## src/rtl/intersection_scheduler.sv

```systemverilog
// rtl/intersection_scheduler.sv - two-street traffic light scheduler with pedestrian walk service
//
// Ports:
//   clk            single clock, all state changes on its rising edge
//   rst            asynchronous active-low reset
//   TA, TB         traffic-present sensors for street A / street B
//   PED_A, PED_B   pedestrian request pulses for phase A / phase B
//   RA, YA, GA     street A red / yellow / green lamps
//   RB, YB, GB     street B red / yellow / green lamps
//   WALK_A, WALK_B pedestrian walk indication for phase A / phase B
//   STATE          current FSM state code (debug)
module intersection_scheduler #(
  parameter int GREEN_MIN = 4,
  parameter int GREEN_MAX = 12,
  parameter int YELLOW_T  = 2,
  parameter int ALL_RED_T = 1
) (
  input  logic       clk,
  input  logic       rst,
  input  logic       TA,
  input  logic       TB,
  input  logic       PED_A,
  input  logic       PED_B,
  output logic       RA,
  output logic       YA,
  output logic       GA,
  output logic       RB,
  output logic       YB,
  output logic       GB,
  output logic       WALK_A,
  output logic       WALK_B,
  output logic [2:0] STATE
);

  typedef enum logic [2:0] {
    S_GA  = 3'd0,
    S_YA  = 3'd1,
    S_RR1 = 3'd2,
    S_GB  = 3'd3,
    S_YB  = 3'd4,
    S_RR2 = 3'd5
  } state_t;

  localparam logic [3:0] GMIN    = 4'(GREEN_MIN);
  localparam logic [3:0] GMIN_M1 = 4'(GREEN_MIN - 1);
  localparam logic [3:0] GMAX_M1 = 4'(GREEN_MAX - 1);
  localparam logic [3:0] YEL_M1  = 4'(YELLOW_T - 1);
  localparam logic [3:0] AR_M1   = 4'(ALL_RED_T - 1);

  state_t     state;
  state_t     state_next;
  logic [3:0] t;
  logic       pend_a;
  logic       pend_b;
  logic       walk_flag_a;
  logic       walk_flag_b;
  logic       demand_a;
  logic       demand_b;
  logic       enter_ga;
  logic       enter_gb;

  assign demand_a = TA | pend_a;
  assign demand_b = TB | pend_b;

  always_comb begin
    state_next = state;
    case (state)
      // A green yields only after the minimum dwell, only if B wants service,
      // and, while A still has traffic, only once the maximum dwell is reached.
      S_GA:  if (t >= GMIN_M1 && demand_b && (!TA || t >= GMAX_M1)) state_next = S_YA;
      S_YA:  if (t == YEL_M1) state_next = S_RR1;
      S_RR1: if (t == AR_M1) state_next = S_GB;
      S_GB:  if (t >= GMIN_M1 && demand_a && (!TB || t >= GMAX_M1)) state_next = S_YB;
      S_YB:  if (t == YEL_M1) state_next = S_RR2;
      S_RR2: if (t == AR_M1) state_next = S_GA;
      default: state_next = S_GA;
    endcase
  end

  assign enter_ga = (state_next == S_GA) && (state != S_GA);
  assign enter_gb = (state_next == S_GB) && (state != S_GB);

  always_ff @(posedge clk or negedge rst) begin
    if (!rst) begin
      state       <= S_GA;
      t           <= 4'd0;
      pend_a      <= 1'b0;
      pend_b      <= 1'b0;
      walk_flag_a <= 1'b0;
      walk_flag_b <= 1'b0;
    end else begin
      state <= state_next;
      if (state_next != state) begin
        t <= 4'd0;
      end else if (t != 4'hF) begin
        t <= t + 4'd1;
      end
      // A request arriving on the entry edge is served by this green, so it
      // feeds the walk flag directly and never lands in the pending flag.
      if (enter_ga) begin
        pend_a      <= 1'b0;
        walk_flag_a <= pend_a | PED_A;
      end else if (PED_A) begin
        pend_a <= 1'b1;
      end
      if (enter_gb) begin
        pend_b      <= 1'b0;
        walk_flag_b <= pend_b | PED_B;
      end else if (PED_B) begin
        pend_b <= 1'b1;
      end
    end
  end

  always_comb begin
    RA = 1'b0;
    YA = 1'b0;
    GA = 1'b0;
    RB = 1'b0;
    YB = 1'b0;
    GB = 1'b0;
    case (state)
      S_GA: begin GA = 1'b1; RB = 1'b1; end
      S_YA: begin YA = 1'b1; RB = 1'b1; end
      S_GB: begin RA = 1'b1; GB = 1'b1; end
      S_YB: begin RA = 1'b1; YB = 1'b1; end
      default: begin RA = 1'b1; RB = 1'b1; end
    endcase
  end

  assign WALK_A = (state == S_GA) && walk_flag_a && (t < GMIN);
  assign WALK_B = (state == S_GB) && walk_flag_b && (t < GMIN);
  assign STATE  = state;

endmodule

```

## config.mk

```make
export PLATFORM = asap7
export DESIGN_NAME = intersection_scheduler
export DESIGN_NICKNAME = d
export VERILOG_FILES = /design/src/rtl/intersection_scheduler.sv
export SDC_FILE = /design/constraint.sdc
export NUM_CORES = 1
export LEC_CHECK = 0
export BUFFER_PORTS_ARGS = -buffer_cell BUFx2_ASAP7_75t_R
export CAP_MARGIN = 20
export CORE_MARGIN = 1
export CORE_UTILIZATION = 42
export CORNER = BC
export DETAILED_ROUTE_END_ITERATION = 8
export GPL_TIMING_DRIVEN = 0
export SYNTH_ARGS = -nofsm -noshare
export SYNTH_HDL_FRONTEND = slang
export SYNTH_SLANG_ARGS = --single-unit
```

## constraint.sdc

```tcl
# times in ps, capacitances in fF
create_clock -name clk -period 360 [get_ports clk]
set_input_delay 108 -clock clk [delete_from_list [all_inputs] [get_ports clk]]
set_output_delay 108 -clock clk [all_outputs]
set_load 0.5 [all_outputs]
```

[Word level (Yosys, flattened, before mapping)]
Cells that the tools add are included.
Storage, ports and cells
  flip-flop bits (word level): 11
  output and inout port bits: 11
  logic and storage cells: 66
Cells by class
  bitwise logic cells: 4
  equality and inequality tests: 10
  add/sub/neg operators: 1
  mux-type cells: 19
  reduce and logical (&&, ||, !) cells: 23
  magnitude comparators: 3
Operators by type and width (count)
  two-way mux 3 bit: 6
  case mux 3 bit (6 select lines): 1
  logical AND 1 bit: 10
  two-way mux 1 bit: 10
  equality test 3 x 2 -> 1 bit, second input constant: 3
  two-way mux 4 bit: 2
  equality test 3 bit, second input constant: 2
  logical NOT 3 bit: 2
  nonzero test 2 bit: 3
  adder 4 x 1 -> 4 bit, second input constant: 1
  equality test 4 x 1 -> 1 bit, second input constant: 1
  greater-or-equal comparator 4 x 2 -> 1 bit, second input constant: 1
  greater-or-equal comparator 4 bit, second input constant: 1
  logical NOT 4 bit: 1
  < comparator 4 x 3 -> 1 bit, second input constant: 1
  != test 4 bit, second input constant: 1
  bitwise OR 1 bit: 4
  OR reduction 2 bit: 2
  equality test 3 x 1 -> 1 bit, second input constant: 1
  != test 3 x 2 -> 1 bit, second input constant: 1
  != test 3 bit: 1
  nonzero test 3 bit: 1
  logical NOT 1 bit: 2
  logical OR 1 bit: 2

[Longest topological paths before layout]
  depth after elaboration: 8
  gate-level depth with buffers: 7

[Least setup slack after synthesis]
No wires, ideal clock.
  path type: flip-flop to output port
  start point: reg state[1] (netlist: STATE[1])
  end point: out WALK_B
  slack: 128.3 ps
  data arrival time: 123.7 ps
  stages on the path, launching flop included: 6
  cell sequence: DFFASRHQNx1 BUFx4f INVx3 AND3x1 BUFx2 AND4x1
On the way
  longest elaborated chain between the ends: 3
RTL lines
  start: declaration: RTL line 50  | state_t state;
  start signal: assignment: RTL line 92  | state <= state_next;
  equality test 3 x 2 -> 1 bit: RTL line 132  | assign WALK_B = (state == S_GB) && walk_flag_b && (t < GMIN);
  logical AND 1 bit (2 in a row): RTL line 132
  end: declaration: RTL line 31  | output logic WALK_B,
No other way between the ends.

[Final worst setup path]
Ends and elaborated chain as after synthesis.

==> implementation parameters <==
Parameter                              Value

Status
  Run status    finished, final reports clean

Cells and area
  Final #Nets    roughly 130
  Commonest cells after routing, fill and taps aside    BUFx2 (22), DFFASRHQNx1 (11), TIEHIx1 (11), INVx1 (11)
  Area added between synthesis and finish    24.5%
  Sequential cell area in the final layout    between 4 and 5 um^2
  Post-route insts no fill    approximately 160
  Area taken by multi-input logic gates    between 6 and 7 um^2
  Most common cell after layout, fill and taps aside    BUFx2
  Share of post-route cells with drive strength above 1    44.5%
  Count of filler cells inserted in the layout    around 160
  Final std cell area, no fill    15.3 um^2
  Antenna cells    0

Job
  Max cap viols    0

Worst setup path
  Worst reg-to-reg setup slack    155 ps
  Type of origin of the critical path    flip-flop
  Maximum cell stage delay along the critical path    42 ps
  WS Path Type    reg2out
  Combined buffer and inverter count along the critical path    4
  Cells traversed along the worst timing path    BUFx4f -> INVx3 -> AND3x1 -> BUFx2 -> AND4x1 -> BUFx2
  Kind of cell adding the most delay to the critical path    buffers and inverters
  Arrival time of the worst setup path    between 150 and 200 ps
  Cell repeated most along the worst path    BUFx2
  Critical Path Sink Type    output pin
  Data required time at the worst endpoint    between 200 and 300 ps
  Cell with the largest stage delay on the worst path    DFFASRHQNx1
  Top fanout value on the critical path    10

Clock tree
  Number of CTS-inserted buffers    3
  Maximum buffer depth of the clock tree    2
  TritonCTS clock tree    built
  Number of buffers inserted by hold repair at cts    0
  Root cell of the clock tree    BUFx2
  Buffer count from post-CTS setup fixing    0
  Source-to-sink clock delay at the later pin of the worst-skew pair    30 ps
  Sinks on the clock net    11
  Worst-path clk slew    around 16 ps
  # resized after CTS    0
  H-tree levels    1

Logic synthesis
  Library cells used by synthesis    31
  Yosys top cell area share    34.0%
  Most common flop cell mapped by yosys    DFFASRHQNx1
  Post-synth design cell area    roughly 12 um^2
  FFs w/ async S/R, synth    100%
  Cell type with the largest total area after synthesis    DFFASRHQNx1
  Number of register bits inferred by synthesis    11
  Sequential share of the synthesized area    34.0%
  Count of synthesis-stage warnings from yosys    1
  Ranking of synthesized cells by area    DFFASRHQNx1 (34%), OA21x2 (5.8%), AND3x1 (5.0%)
  Post-Synthesis Cells    just under 90
  Mean instance size in the synthesized netlist    0.138 um^2

Detailed routing
  Wire length after detailed routing    roughly 220 um
  Post-route DRC violation count    0
  Detail Route Antenna Nets    0
  DR iter-0 viols    5
  Number of vias after detailed routing    slightly below 900
  Number of detailed-route iterations in the first pass    3
  WL per Instance    between 1 and 1.5 um
  Vias per cell    5.59

Place
  Half-perimeter wire length after placement    172 um
  Final RePlAce weighted congestion    0.469
  Placed cells    between 150 and 200
  Placed instance area    15.0 um^2
  IO buf count    16

STA
  Number of endpoints with negative hold slack in the final report    0
  Minimum clock period    286 ps
  FMAX    between 3000 and 4000 MHz
  Worst hold slack across all endpoints    39.8 ps
  Final max-slew violation count    0
  Aggregate negative setup slack    0 ps
  Max_slew headroom    88.2%
  Setup clock skew after layout    roughly 1.7 ps
  Tightest Pin Transition    between 30 and 40 ps
  RSZ-0062 raised after global routing    no
  Part of the cycle the worst path needs    between 70% and 80%
  Setup violators final    0

Power
  Sequential fraction of design power    between 20% and 30%
  Total power    between 300 and 400 uW
  Static leakage power    approximately 8.6 nW
  Internal power    between 200 and 250 uW
  Part of the power in combinational logic    between 70% and 80%
  Power dissipated by switching net loads    168 uW
  Power density normalized to cell area    approximately 26000 nW/um^2
  Switching portion of total power    42.0%
  Clock power frac    approximately 7.7%
  Highest ir drop seen on vdd    roughly 0.0098 V

Die
  Die outline area    ~55 um^2
  Top-level I/O count    17
  Die height    7.41 um
  Initial cell density of the core    about 45%
  Area of the core    about 27 um^2
  Die W    7.41 um
  Number of cell rows    19

Global route
  First-pass GRT wire length    355 um
  Overall Global Routing Usage    under 10%
  Pin count of the biggest net entering global routing    12
  Grt ovf    0
  Number of global-route vias before repair    between 800 and 900

Hold path
  Type of the worst min-delay path    reg2reg
==> metrics by stage <==
stage,util [%],worst slack [ps]
floorplan,-,128
global placement,54.7,109
detailed placement,54.7,108
CTS,55.7,72.4
global route,55.7,66.1
finish,55.7,73.6
==> final cells by class <==
class / count / area share, %
inverters: 13 / 4.10
clock buffers: 4 / 1.91
repair buffers: 16 / 7.63
well taps: 38 / 7.25
tie cells: 11 / 3.15
plain buffers: 9 / 7.44
flip-flops and latches: 11 / 27.3
multi-input cells: 55 / 41.2
==> cell usage after synthesis, types with 3 or more instances <==
cell type	number
BUFx6f	4
OA21x2	7
AOI21x1	3
INVx1	11
NOR3x1	3
DFFASRHQNx1	11
AND3x1	7
AO21x1	4
OR3x4	3
NAND2x1	3
AND4x1	4
==> sequential cells by signal, summed over array words and instances, names as in the netlist <==
signal       cells
pend_b           1
STATE            3
walk_flag_b      1
pend_a           1
t                4
walk_flag_a      1
==> cell families (layout without fill, tap and decap cells) <==
group	after synthesis	after routing	share of synthesized area [%]
other cells	1	11	0.356
flops	11	11	34.0
fa+ha+maj	2	2	2.14
compound gates	22	22	21.9
simple gates	31	31	27.3
buf+inv	22	42	14.4
==> power by group through the flow <==
stage	combinational, mW	clock, mW	sequential (mW)
global placement	0.287	0	0.0838
CTS	0.289	0.0314	0.0828
detailed placement	0.288	0	0.0841
global route	0.300	0.0324	0.0834
floorplan	0.239	0	0.0832
finish	0.286	0.0307	0.0826
==> worst register-to-register path, stage delays in order, from the launching register on <==
cell and delay, ps:
DFFASRHQNx1 43, BUFx6f 18, NAND3x1 12, OR4x2 40
AND5x1 22, OR5x2 44, AOI211x1 14
==> routing by layer <==
metal	wire, um	track usage, %	vias up
M1	-	-	357
M2	84	11.3	475
M3	102	10.5	35
M4	23	2.55	11
M5	9	2.04	0
M6	0	0	0
M7	0	0	-
==> worst paths after layout <==
kind / endpoint / cells after the start / startpoint
max: WALK_B / 6 / STATE[1]
min: walk_flag_b / 1 / walk_flag_b
max reg2reg: t[1] / 6 / t[1]
min reg2reg: walk_flag_b / 1 / walk_flag_b
max in group asynchronous: STATE[2] / 1 / rst
min in group asynchronous: t[1] / 1 / rst
Power figures use the tool's default switching activity.
